===== config.mk =====
export PLATFORM = ihp-sg13g2
export DESIGN_NAME = mem_stage_lsu
export DESIGN_NICKNAME = d
export VERILOG_FILES = /design/src/rtl/mem_stage_lsu.sv
export SDC_FILE = /design/constraint.sdc
export NUM_CORES = 1
export LEC_CHECK = 0
export BUFFER_PORTS_ARGS = -buffer_cell sg13g2_buf_2
export CAP_MARGIN = 40
export CORE_MARGIN = 22
export CORE_UTILIZATION = 52
export DETAILED_ROUTE_END_ITERATION = 7
export PLACE_DENSITY = 0.86
export SLEW_MARGIN = 5
export SYNTH_ARGS = -nofsm -noshare
export SYNTH_HDL_FRONTEND = slang
export SYNTH_SLANG_ARGS = --single-unit

===== constraint.sdc =====
create_clock -name clk -period 1.38 [get_ports clk]
set_input_delay 0.345 -clock clk [delete_from_list [all_inputs] [get_ports clk]]
set_output_delay 0.345 -clock clk [all_outputs]
set_load 0.1 [all_outputs]

===== src/rtl/mem_stage_lsu.sv =====
// M-stage load/store unit: drives one req/ack data-memory transaction per load/store and stalls IF..M until it completes.
// Optional build macro MISALIGN_TRAP_EN faults misaligned half/word accesses locally, without a bus cycle.
`timescale 1ns/1ps
module mem_stage_lsu #(
  parameter int unsigned TIMEOUT = 256
) (
  input  logic        clk,
  input  logic        reset,
  input  logic        MemReadM,
  input  logic        MemWriteM,
  input  logic [2:0]  Funct3M,
  input  logic [31:0] AddrM,
  input  logic [31:0] WriteDataM,
  output logic [31:0] ReadDataM,
  output logic        StallM,
  output logic        MemErrM,
  output logic        dmem_req,
  output logic        dmem_we,
  output logic [31:0] dmem_addr,
  output logic [3:0]  dmem_be,
  output logic [31:0] dmem_wdata,
  input  logic [31:0] dmem_rdata,
  input  logic        dmem_ack
);

  localparam int unsigned       CNT_W    = (TIMEOUT > 1) ? $clog2(TIMEOUT) : 1;
  localparam logic [CNT_W-1:0]  CNT_LAST = CNT_W'(TIMEOUT - 1);

  typedef enum logic [1:0] {
    S_IDLE,
    S_BUSY,
    S_DONE
  } state_e;

  state_e            state_q, state_d;
  logic [CNT_W-1:0]  count_q, count_d;
  logic [31:0]       read_data_q, read_data_d;
  logic              mem_err_q, mem_err_d;
  logic              req_q, req_d;
  logic              we_q, we_d;
  logic [31:0]       addr_q, addr_d;
  logic [3:0]        be_q, be_d;
  logic [31:0]       wdata_q, wdata_d;
  logic [2:0]        funct3_q, funct3_d;
  logic [1:0]        off_q, off_d;
  logic              load_q, load_d;

  logic        access;
  logic [1:0]  off;
  logic        size_b;
  logic        size_h;
  logic [3:0]  req_be;
  logic [31:0] req_wdata;
  logic        misalign;
  logic [7:0]  lane_b;
  logic [15:0] lane_h;
  logic [31:0] load_ext;

  // A store wins when both controls are high.
  assign access = MemReadM | MemWriteM;
  assign off    = AddrM[1:0];
  assign size_b = (Funct3M[1:0] == 2'b00);
  assign size_h = (Funct3M[1:0] == 2'b01);

  // NOTE: every signal written in an always_comb gets a default first, so no path can infer a latch.
  always_comb begin
    req_be    = 4'b1111;
    req_wdata = WriteDataM;
    if (size_b) begin
      req_be    = 4'b0001 << off;
      req_wdata = {4{WriteDataM[7:0]}};
    end else if (size_h) begin
      req_be    = 4'b0011 << {off[1], 1'b0};
      req_wdata = {2{WriteDataM[15:0]}};
    end
  end

`ifdef MISALIGN_TRAP_EN
  assign misalign = (size_h & off[0]) | (~size_b & ~size_h & (off != 2'b00));
`else
  assign misalign = 1'b0;
`endif

  // Lane select uses the offset/size captured at request time, not the live pipeline inputs.
  always_comb begin
    lane_b   = dmem_rdata[{off_q, 3'b000} +: 8];
    lane_h   = dmem_rdata[{off_q[1], 4'b0000} +: 16];
    load_ext = dmem_rdata;
    case (funct3_q)
      3'b000:  load_ext = {{24{lane_b[7]}}, lane_b};
      3'b100:  load_ext = {24'b0, lane_b};
      3'b001:  load_ext = {{16{lane_h[15]}}, lane_h};
      3'b101:  load_ext = {16'b0, lane_h};
      default: load_ext = dmem_rdata;
    endcase
  end

  always_comb begin
    state_d     = state_q;
    count_d     = count_q;
    read_data_d = read_data_q;
    mem_err_d   = mem_err_q;
    req_d       = req_q;
    we_d        = we_q;
    addr_d      = addr_q;
    be_d        = be_q;
    wdata_d     = wdata_q;
    funct3_d    = funct3_q;
    off_d       = off_q;
    load_d      = load_q;
    case (state_q)
      S_IDLE: begin
        if (access) begin
          if (misalign) begin
            state_d   = S_DONE;
            mem_err_d = 1'b1;
            if (!MemWriteM) read_data_d = '0;
          end else begin
            state_d  = S_BUSY;
            req_d    = 1'b1;
            count_d  = '0;
            we_d     = MemWriteM;
            addr_d   = {AddrM[31:2], 2'b00};
            be_d     = req_be;
            wdata_d  = req_wdata;
            funct3_d = Funct3M;
            off_d    = off;
            load_d   = ~MemWriteM;
          end
        end
      end
      S_BUSY: begin
        if (dmem_ack) begin
          req_d   = 1'b0;
          state_d = S_DONE;
          if (load_q) read_data_d = load_ext;
        end else if (count_q == CNT_LAST) begin
          req_d     = 1'b0;
          mem_err_d = 1'b1;
          state_d   = S_DONE;
          if (load_q) read_data_d = '0;
        end else begin
          count_d = count_q + CNT_W'(1);
        end
      end
      S_DONE: begin
        state_d   = S_IDLE;
        mem_err_d = 1'b0;
      end
      default: state_d = S_IDLE;
    endcase
  end

  // NOTE: state registers use non-blocking assignments so every flop samples pre-edge values.
  always_ff @(posedge clk or negedge reset) begin
    if (!reset) begin
      state_q     <= S_IDLE;
      count_q     <= '0;
      read_data_q <= '0;
      mem_err_q   <= 1'b0;
      req_q       <= 1'b0;
      we_q        <= 1'b0;
      addr_q      <= '0;
      be_q        <= '0;
      wdata_q     <= '0;
      funct3_q    <= '0;
      off_q       <= '0;
      load_q      <= 1'b0;
    end else begin
      state_q     <= state_d;
      count_q     <= count_d;
      read_data_q <= read_data_d;
      mem_err_q   <= mem_err_d;
      req_q       <= req_d;
      we_q        <= we_d;
      addr_q      <= addr_d;
      be_q        <= be_d;
      wdata_q     <= wdata_d;
      funct3_q    <= funct3_d;
      off_q       <= off_d;
      load_q      <= load_d;
    end
  end

  // The stall drops in DONE so the pipeline advances exactly once per access.
  assign StallM     = access & (state_q != S_DONE);
  assign ReadDataM  = read_data_q;
  assign MemErrM    = mem_err_q;
  assign dmem_req   = req_q;
  assign dmem_we    = we_q;
  assign dmem_addr  = addr_q;
  assign dmem_be    = be_q;
  assign dmem_wdata = wdata_q;

endmodule


Yosys cells after proc, flatten, opt, wreduce, memory -nomap -nowiden --
Index checks and enable logic that the tools add are counted.
Operators by class: reductions and logical operators 12, shift operators 4, muxes and demuxes 24, equality and inequality tests 13, bitwise operators 3, $add $sub $neg 1
Operators with widths (number):
- $mux W32 | 6
- $pmux W32 S4 | 1
- $shiftx A32 B6 Y16 | 1
- $shiftx A32 B6 Y8 | 1
- $mux W8 | 3
- $pmux W8 S2 | 1
- $ne A2 B2 Y1 const B | 5
- $reduce_and A3 Y1 | 3
- $add A8 B1 Y8 const B | 1
- $eq A8 B8 Y1 const B | 1
- $mux W4 | 2
- $eq A3 B3 Y1 const B | 2
- $mux W2 | 3
- $reduce_bool A2 Y1 | 3
- $mux W1 | 5
- $eq A2 B1 Y1 const B | 2
- $logic_not A2 Y1 | 2
- $pmux W1 S2 | 2
- $pmux W2 S2 | 1
- $reduce_and A2 Y1 | 2
- $reduce_and A4 Y1 | 1
- $shl A1 B2 Y4 const A | 1
- $shl A2 B2 Y4 const A | 1
- $eq A3 B1 Y1 const B | 1
- 6 further kinds | 6
Storage, ports and cells: register bits 117, logic and storage cells 69, output and inout bits 104

Logic depth before layout (Yosys ltp) --
Gate-level depths: netlist of run 1.
depth in word-level cells 4, gate-level depth with buffers 8, depth with buffers taken out 6

Worst setup path after synthesis of run 1 --
Ideal clock, no wire load.
path kind input-to-output, start in MemReadM, end out StallM, arrival 993 ps, buffers on the path 0, path slack 42 ps, cell stages on the path 2, cell sequence nor2_1 nor2b_1
On the way: longest elaborated chain between the ends 2
RTL lines:
- from (decl) | RTL line 9 | input logic MemReadM,
- $or A1 B1 Y1 | RTL line 60 | assign access = MemReadM | MemWriteM;
- $and A1 B1 Y1 | RTL line 186 | assign StallM = access & (state_q != S_DONE);
- to (decl) | RTL line 15 | output logic StallM,
Every way passes these cells.

Worst setup path in the final report of run 1 --
start reg state_q[0], end out StallM
On the way: longest elaborated chain between the ends 2
RTL lines:
- from (decl) | RTL line 35 | state_e state_q, state_d;
- from (signal assigned) | RTL line 170 | state_q <= state_d;
- $ne A2 B2 Y1 | RTL line 186
- $and A1 B1 Y1 | RTL line 186
Every way passes these cells.

==> results of run 1 <==
[where the power goes]
part	switching, mW	internal, mW	total (mW)
Combinational	6.64	2.22	8.86
Sequential	0.640	6.70	7.34
Clock	1.33	3.45	4.79
Total	8.61	12.4	21.0
[layout make-up]
class,count,area (um^2)
inverters,15,87.1
tie cells,2,14.5
multi-input cells,374,3940
clock inverters,11,59.9
repair buffers,294,2670
fillers,772,5000
clock buffers,49,1500
flip-flops and latches,117,5730
[state kept, by name, summed over array words and instances, names as in the netlist]
register	cells
dmem_wdata	32
dmem_be	4
MemErrM	1
ReadDataM	32
dmem_addr	30
dmem_we	1
state_q	2
load_q	1
off_q	2
funct3_q	3
dmem_req	1
count_q	8
[cell usage in the layout, fill, tap and decap left out]
master           count
sg13g2_a21o_1       22
sg13g2_a21oi_1      59
sg13g2_a21oi_2       2
sg13g2_a221oi_1     11
sg13g2_a22oi_1      10
sg13g2_and2_1        6
sg13g2_and4_1        1
sg13g2_buf_1        68
sg13g2_buf_16       16
sg13g2_buf_2       216
sg13g2_buf_4         2
sg13g2_buf_8        41
sg13g2_dfrbpq_1    117
sg13g2_inv_1        25
sg13g2_inv_4         1
sg13g2_mux2_1       53
sg13g2_nand2_1      75
sg13g2_nand2_2       1
sg13g2_nand2b_1     12
sg13g2_nand3_1       6
sg13g2_nand3b_1      5
sg13g2_nand4_1       3
sg13g2_nor2_1       12
sg13g2_nor2_2        3
sg13g2_nor2b_1      23
sg13g2_nor2b_2       3
sg13g2_nor3_1        1
sg13g2_o21ai_1      62
sg13g2_or2_1         2
sg13g2_or3_1         2
sg13g2_tielo         2
[through the flow]
| stage | area [um^2] | worst slack [ns] | utilization [%] | setup TNS, ns |
|---|---|---|---|---|
| 6_report | 14000 | 0.143 | 73.7 | 0 |
| 5_1_grt | 14000 | 0.0464 | 73.7 | 0 |
| 4_1_cts | 14000 | 0.00901 | 73.5 | 0 |
| 3_5_place_dp | 12400 | -0.0577 | 65.3 | -0.366 |
| 3_3_place_gp | 12400 | 0.107 | 65.1 | 0 |
| 2_1_floorplan | 10200 | 0.0418 | - | 0 |
[cell families (layout without fill, tap and decap cells)]
kind of cell / Yosys count / count (layout) / share of synthesized area, %
flip-flops: 117 / 117 / 56.2
buffers and inverters: 57 / 369 / 5.26
other: 1 / 2 / 0.0711
AND/OR/NAND/NOR: 155 / 155 / 12.7
AO/OA/AOI/OAI: 166 / 166 / 16.4
multiplexers: 53 / 53 / 9.42
[layer usage]
metal	track usage, %	vias up	part of all wire, %
Metal2	25.5	2454	50
Metal1	-	2614	-
Metal3	17.0	181	47
Metal4	0.240	2	3.9
Metal5	0	-	0.0075
[timing repair]
| item | in CTS | in global routing |
|---|---|---|
| setup buffers | 0 | 2 |
| hold buffers | 0 | 0 |
| endpoints found under the setup margin | 0 | 23 |
| gates resized for setup | 0 | 4 |
[worst paths after layout]
check                           slack (ns)            from        endpoint  depth (start not counted)
worst max-delay path                  0.14      state_q[0]          StallM                          3
worst min-delay path                  0.16       MemWriteM          load_q                          2
worst max register to register        0.17        off_q[1]    ReadDataM[8]                          7
worst min register to register        0.28  dmem_wdata[23]  dmem_wdata[23]                          2
max in group asynchronous             0.58           reset  dmem_wdata[17]                          4
min in group asynchronous             0.30           reset    dmem_addr[3]                          2
==> impl_results.md, run 1 <==
* Final RePlAce weighted congestion at approximately 0.62
* Placeable Area at roughly 0.019 mm^2
* Endpoint class of the critical path: output port
* Sequential-to-total area share from yosys stat at 56.2%
* Master cell of the clock root buffer: sg13g2_buf_8
* Rel. slew slack at 88.6%
* DR WL/cell at 31.0 um
* Category of cells accounting for the largest share of critical-path delay: simple AND/OR/NAND/NOR gates
* Total wire length at 26800 um
* Total routing resource utilization after global routing at 10.4%
* Routed Metal4 length at roughly 1000 um
* Detail Route Metal3 WL at approximately 12000 um
* Number of warnings issued by yosys at 1
* Power after layout at 21.0 mW
* Initial DRT Pass Iterations at 4
* Kind of start point of the critical path: register
* Average via count per standard cell at 6.09
* Number of design rule violations left after detail routing at 0
* Largest vdd supply drop at 29.1 mV
* Number of maximum-capacitance violations at 0
* Pins over their fanout limit at 1
* Cell types with the highest counts after synthesis: sg13g2_dfrbpq_1, sg13g2_nand2_1, sg13g2_o21ai_1
* Number of vias in the routed layout at 5251
* IO Port Bufs at around 200
* CP Data Arrival Time at 0.89 ns
* Number of hold violations in the final report at 0
* Number of standard cells in the final layout excluding fillers at 862
* Clock transition time at the flip-flop clock pins of the worst setup and hold paths at about 0.020 ns
* Total clock sinks at 117
* Mapped Cells at between 500 and 600
* First-pass GRT wire length at 39700 um
* Total grt overflow at 0
* Final ANT Viol Nets at 0
* Cell area after synthesis at ~0.010 mm^2
* Number of antenna violations at the first check in global routing at 0
* Crit Path Category: register to output port
* Detail Placement HPWL at 21400 um
* Die Footprint at approximately 0.034 mm^2
* Metal2 routed wirelength after detailed routing at around 13000 um
* Largest buffer count on any clock path at 3
* Top cell type's share of synthesized area at 56.2%
* Buffer and inverter count on the worst path at 1
* Pwr dens at roughly 1500 mW/mm^2
* Number of instances in the placed design at 800
* Cell taking the most area after synthesis: sg13g2_dfrbpq_1
* N_diodes at 0
* Number of buffers created by CTS at just under 50
* Number of DRC markers in iteration 0 at 332
* Biggest fanout along the worst timing path at 3
* Time the final worst path needs with I/O delays and setup at 1.24 ns
* Fraction of layout cells with a size suffix above 1 at 33.1%
* Clock network latency to the later pin of the worst-skew pair at 0.36 ns
* Number of tap instances at 0
* Via count of the first global-routing pass at 5409
* Net count of the finished layout at 957
* Path class of the lowest-slack min-delay path: input pin to register
* Effective utilization at floorplan at 53.7%
* Final hold slack at 0.156 ns
* Part of the cycle the worst path needs at 89.6%
* Mean instance size in the synthesized netlist at 18.6 um^2
* Fin Clk Skew at 0.00750 ns
* Chip width at 184 um
* Outcome: finished, violations left
* Max Freq at ~0.81 GHz
* CTS tree: built
* Synth cell types at 31
* Number of placement rows at 36
* IO Count at 208
* Max Transition Viols Final at 0
* Endpoints failing setup at 0
* Max H-tree Level at 5
* Unrepaired setup endpoints after global routing: no
* Failing checks: fanout limit
* Height of the die at ~180 um
* CP max stage cell: sg13g2_dfrbpq_1
* Synth top area cells: sg13g2_dfrbpq_1, sg13g2_mux2_1, sg13g2_o21ai_1
* Most frequent cell after synthesis: sg13g2_dfrbpq_1
* Worst-path cell chain: nand2b_1, nor2b_2, buf_8
* Measured slew at the worst slew-check pin at 0.285 ns
* Synthesis-to-layout area growth at 37.2%
* Static power due to leakage at 446 nW
* Largest net degree at the start of global routing at 17
* Main flop type after synthesis: sg13g2_dfrbpq_1
* Required arrival time at the worst endpoint at around 1 ns
* Synthesized flop and latch total at 117
* Delay of the slowest critical-path stage at 0.19 ns
(Power assumes the default switching activity.)
==> run 2, diff against run 1 <==
- ABC_AREA: unset -> 1
- PLACE_DENSITY: 0.86 -> 0.85
==> impl_results.md, run 2 <==
* Outcome: finished, violations left
* Failing checks: fanout limit
* Largest buffer count on any clock path at 3
* Main flop type after synthesis: sg13g2_dfrbpq_1
* Cell area after synthesis at 0.0106 mm^2
* Largest net degree at the start of global routing at 17
* Sequential-to-total area share from yosys stat at 54.3%
* Pre-CTS WS at ~0.020 ns
* Max Transition Viols Final at 0
* Mapped Cells at roughly 640
* Depth of the worst register-to-register path at 9
* Initial DRT Pass Iterations at 4
* IO Port Bufs at 205
* Number of vias in the routed layout at 5455
* Unrepaired setup endpoints after global routing: yes
* Number of warnings issued by yosys at 1
* Setup TNS at 0 ns
* Delay of the slowest critical-path stage at approximately 0.21 ns
* Worst Hold Endpoint: dmem_wdata[17]
* Metal2 global-route usage at between 20% and 30%
* Detail Placement HPWL at 20700 um
* Number of standard cells in the final layout excluding fillers at about 950
* Die Footprint at 0.0348 mm^2
* Number of design rule violations left after detail routing at 0
* Total routing resource utilization after global routing at 10.2%
* Required arrival time at the worst endpoint at 1.62 ns
* Endpoints failing setup at 0
* IO Count at 208
* Mean instance size in the synthesized netlist at 16.4 um^2
* Rel. slew slack at 85.8%
* Synth top area cells: sg13g2_dfrbpq_1, sg13g2_nand2_1, sg13g2_nand2_2
* Number of tap instances at 0
* Startpoint of the most critical register-to-register path: count_q[0]
* Fraction of layout cells with a size suffix above 1 at between 30% and 40%
* Time the final worst path needs with I/O delays and setup at 1.31 ns
* Master cell of the clock root buffer: sg13g2_buf_8
* Number of hold violations in the final report at 0
* Most frequent cell after synthesis: sg13g2_nand2_1
* First-pass GRT wire length at 39300 um
* Commonest non-fill, non-tap cell in the layout: sg13g2_buf_2
* Cell taking the most area after synthesis: sg13g2_dfrbpq_1
* Synthesized flop and latch total at around 120
* Crit Path Category: register to register
* Max Freq at 0.762 GHz
* Endpoint class of the critical path: register
* Placeable Area at roughly 0.02 mm^2
* Kind of start point of the critical path: register
* Largest vdd supply drop at roughly 22 mV
* Routing usage on Metal3 at 17.0%
* Pins over their fanout limit at 1
* Cell repeated most along the worst path: sg13g2_buf_2
* CP max stage cell: sg13g2_dfrbpq_1
* Critical Path Stages at 9
* Final ANT Viol Nets at 0
* Total wire length at 26500 um
* Post-route setup slack at 0.0670 ns
* Via count of the first global-routing pass at about 5700
* CP Data Arrival Time at 1.55 ns
* Number of DRC markers in iteration 0 at 284
* Net count of the finished layout at around 1000
* Number of cells on the worst hold path at 3
* Synthesis-to-layout area growth at 36.0%
* Cell types with the highest counts after synthesis: sg13g2_nand2_1, sg13g2_dfrbpq_1, sg13g2_inv_1
* Clock transition time at the flip-flop clock pins of the worst setup and hold paths at around 0.020 ns
* Most crowded layer after global routing: Metal2
* Number of instances in the placed design at 891
* Path class of the lowest-slack min-delay path: input pin to register
* Number of placement rows at 37
* Total clock sinks at 117
* Pwr dens at 1490 mW/mm^2
* Hold Crit Start: WriteDataM[17]
* Number of buffers created by CTS at just under 50
* Fin Clk Skew at 0.00849 ns
* Effective utilization at floorplan at 53.1%
* Worst reg2reg path endpoint: ReadDataM[17]
* Top cell type's share of synthesized area at 54.3%
* Global routing usage on Metal4 at 0%
* Category of cells accounting for the largest share of critical-path delay: simple AND/OR/NAND/NOR gates
* Buffer and inverter count on the worst path at 3
* Part of the cycle the worst path needs at between 90% and 100%
* Hold buffer count at CTS at 0
* Clock network latency to the later pin of the worst-skew pair at 0.36 ns
* Measured slew at the worst slew-check pin at 0.357 ns
* Average via count per standard cell at 5.72
* Final RePlAce weighted congestion at 0.611
* Biggest fanout along the worst timing path at 8
* N_diodes at 0
* Height of the die at 186 um
* Power after layout at 21.4 mW
* Most used cells in the layout excluding fill and tap cells: sg13g2_buf_2, sg13g2_nand2_1, sg13g2_dfrbpq_1, sg13g2_inv_1, sg13g2_nand2_2
* CTS tree: built
* Worst-path cell chain: nand3_1, nor3_2, nand4_1, buf_2, a21oi_2, buf_8, buf_2, nand2_1, nand2_2
* Max H-tree Level at 5
* DR WL/cell at 27.9 um
* Number of antenna violations at the first check in global routing at 0
* Static power due to leakage at 474 nW
* Core utilization of the finished layout at 72.2%
* Synth cell types at 25
* Chip width at 186 um
* Worst reg2reg setup slack at roughly 0.067 ns
* Number of maximum-capacitance violations at 0
* Total grt overflow at 0
## run 2: through the flow
step	instance area [um^2]	hold slack [ns]
final	14400	0.162
after global routing	14400	0.136
after CTS	14300	0.145
after detailed placement	12700	0.281
after global placement	12700	0.278
after floorplan	10600	0.271
## run 2: where the power goes
part | internal (mW) | total [mW] | switching, mW
Combinational | 2.17 | 9.24 | 7.06
Clock | 3.45 | 4.82 | 1.37
Sequential | 6.76 | 7.38 | 0.621
Total | 12.4 | 21.4 | 9.05
## run 2: cell families (layout without fill, tap and decap cells)
family	Yosys count	after routing	synth area share, %
AND/OR/NAND/NOR	245	245	20.0
buffers and inverters	108	418	7.31
multiplexers	31	31	5.33
AO/OA/AOI/OAI	140	140	12.9
flip-flops	117	117	54.3
other	1	2	0.0688
## run 2: final cells by class
class / count / area, um^2
sequential: 117 / 5730
tie: 2 / 14.5
multi-input combinational: 416 / 4040
clock buffer: 49 / 1500
fill: 867 / 5520
inverter: 71 / 392
clock inverter: 11 / 59.9
timing repair buffer: 287 / 2610
## run 2: worst min-delay path: cells and delay by family
kind	cells	cell delay, ns
buffers and inverters	2	0.09
AOI/OAI and AO/OA	1	0.05
## run 2: worst max path at each step
stage	from	to	slack (ns)
after floorplan	MemWriteM	StallM	0.02
after global placement	MemWriteM	dmem_addr[22]	0.09
after detailed placement	count_q[0]	ReadDataM[17]	0.02
after CTS	count_q[2]	ReadDataM[17]	0.005
after global routing	count_q[0]	ReadDataM[17]	-0.01
final	count_q[0]	ReadDataM[17]	0.07
## run 2: routing by layer
metal,wire (um),up-vias
Metal5,0,-
Metal4,791,0
Metal3,12400,140
Metal2,13300,2496
Metal1,-,2819
## run 2: what timing repair did
item	CTS	global route
setup buffers	0	2
endpoints found under the setup margin	1	40
pin swaps	0	1
gates resized for setup	1	6
==> run 3, diff against run 2 <==
- CELL_PAD_IN_SITES_DETAIL_PLACEMENT: unset -> 0
- CELL_PAD_IN_SITES_GLOBAL_PLACEMENT: unset -> 1
- CORE_UTILIZATION: 52 -> 40
==> impl_results.md, run 3 (synthesized netlist as in run 2, its figures left out) <==
* Outcome: finished, violations left
* Failing checks: fanout limit
* Pre-CTS WS at 0.0656 ns
* Placeable Area at approximately 0.026 mm^2
* Worst reg2reg setup slack at 0.14 ns
* Master cell of the clock root buffer: sg13g2_buf_8
* Via count of the first global-routing pass at approximately 5600
* Kind of start point of the critical path: register
* Rel. slew slack at 85.6%
* Number of maximum-capacitance violations at 0
* Number of DRC markers in iteration 0 at 225
* Total routing resource utilization after global routing at 8.34%
* Hold buffer count at CTS at 0
* Total clock sinks at 117
* Synthesis-to-layout area growth at 36.9%
* Largest net degree at the start of global routing at 17
* Number of buffers created by CTS at 49
* DR WL/cell at 27.7 um
* Path class of the lowest-slack min-delay path: input pin to register
* Fraction of layout cells with a size suffix above 1 at 36.6%
* Detail Placement HPWL at between 20000 and 25000 um
* Net count of the finished layout at around 1100
* Largest buffer count on any clock path at 3
* Depth of the worst register-to-register path at 8
* Chip width at 206 um
* Commonest non-fill, non-tap cell in the layout: sg13g2_buf_2
* Final ANT Viol Nets at 0
* Measured slew at the worst slew-check pin at 0.362 ns
* Crit path to: StallM
* Post-route standard cell area excluding fillers at 0.0144 mm^2
* Placed standard-cell area at 0.0128 mm^2
* Setup TNS at 0 ns
* CP Data Arrival Time at 0.91 ns
* N_diodes at 0
* Number of tap instances at 0
* Number of vias in the routed layout at 5328
* IO Port Bufs at ~200
* Endpoint class of the critical path: output port
* Number of hold violations in the final report at 0
* Height of the die at around 210 um
* Pwr dens at 1480 mW/mm^2
* Die Footprint at 0.0426 mm^2
* Beginning of the critical path: state_q[1]
* Clock network latency to the later pin of the worst-skew pair at 0.36 ns
* Average via count per standard cell at 5.52
* Worst reg2reg path endpoint: ReadDataM[7]
* Endpoints failing setup at 0
* Pins over their fanout limit at 1
* Number of antenna violations at the first check in global routing at 0
* Static power due to leakage at 812 nW
* Max H-tree Level at 5
* Largest vdd supply drop at 36.7 mV
* Total grt overflow at 0
* Part of the cycle the worst path needs at between 90% and 100%
* Most used cells in the layout excluding fill and tap cells: sg13g2_buf_2, sg13g2_nand2_1, sg13g2_dfrbpq_1, sg13g2_inv_1, sg13g2_buf_1
* Number of placement rows at 42
* Number of design rule violations left after detail routing at 0
* Max Freq at 0.795 GHz
* Power after layout at 21.3 mW
* Startpoint of the most critical register-to-register path: count_q[2]
* CTS tree: built
* Post-route setup slack at 0.122 ns
* Time the final worst path needs with I/O delays and setup at 1.26 ns
* IO Count at 208
* Effective utilization at floorplan at 41.0%
* Crit Path Category: register to output port
* Biggest fanout along the worst timing path at 2
* Initial DRT Pass Iterations at 4
* Fin Clk Skew at 0.00852 ns
* Clock transition time at the flip-flop clock pins of the worst setup and hold paths at 0.03 ns
* Final RePlAce weighted congestion at 0.586
* Core utilization of the finished layout at 56.1%
* Total wire length at 26800 um
* Max Transition Viols Final at 0
* Required arrival time at the worst endpoint at 1.03 ns
* First-pass GRT wire length at 39500 um
* Unrepaired setup endpoints after global routing: no
-- run 3: per-layer routing --
metal	global-route usage (%)	wire length [um]	vias to the layer above
Metal4	0	494	0
Metal1	-	-	2853
Metal3	14.2	12600	89
Metal2	19.8	13700	2386
Metal5	0	0	-
-- run 3: cell type report --
type | instances | area [um^2]
multi-input cells | 416 | 4040
tie cells | 2 | 14.5
repair buffers | 300 | 2700
clock inverters | 11 | 59.9
inverters | 71 | 392
flip-flops and latches | 117 | 5730
clock buffers | 49 | 1500
fillers | 1438 | 11300
-- run 3: what timing repair did --
action                     4_1_cts  5_1_grt
pin swaps                        0        1
gates resized for setup          1        1
setup buffers                    0        5
setup endpoints to repair        1       33
-- run 3: critical path, stage by stage, from the launching register on --
cell and delay (ns):
sg13g2_dfrbpq_1 0.17, sg13g2_inv_1 0.06, sg13g2_nor2_2 0.06, sg13g2_a21oi_1 0.08, sg13g2_buf_4 0.18
-- run 3: through the flow --
step	hold WS (ns)	instances
2_1_floorplan	0.271	643
3_3_place_gp	0.280	900
3_5_place_dp	0.283	901
4_1_cts	0.144	961
5_1_grt	0.140	966
6_report	0.165	966
-- run 3: power breakdown --
| part | switching, mW | total, mW | internal, mW |
|---|---|---|---|
| sequential | 0.610 | 7.37 | 6.76 |
| combinational | 6.98 | 9.15 | 2.17 |
| clock | 1.34 | 4.79 | 3.45 |
| total | 8.94 | 21.3 | 12.4 |
-- run 3: how the worst min path moves through the flow --
stage | end | slack (ns) | depth (start not counted) | start
3_3_place_gp | ReadDataM[7] | 0.28 | 2 | ReadDataM[7]
3_5_place_dp | ReadDataM[7] | 0.28 | 2 | ReadDataM[7]
4_1_cts | dmem_wdata[17] | 0.14 | 3 | WriteDataM[17]
2_1_floorplan | load_q | 0.27 | 2 | load_q
5_1_grt | dmem_wdata[17] | 0.14 | 3 | WriteDataM[17]
6_report | funct3_q[2] | 0.16 | 3 | Funct3M[2]
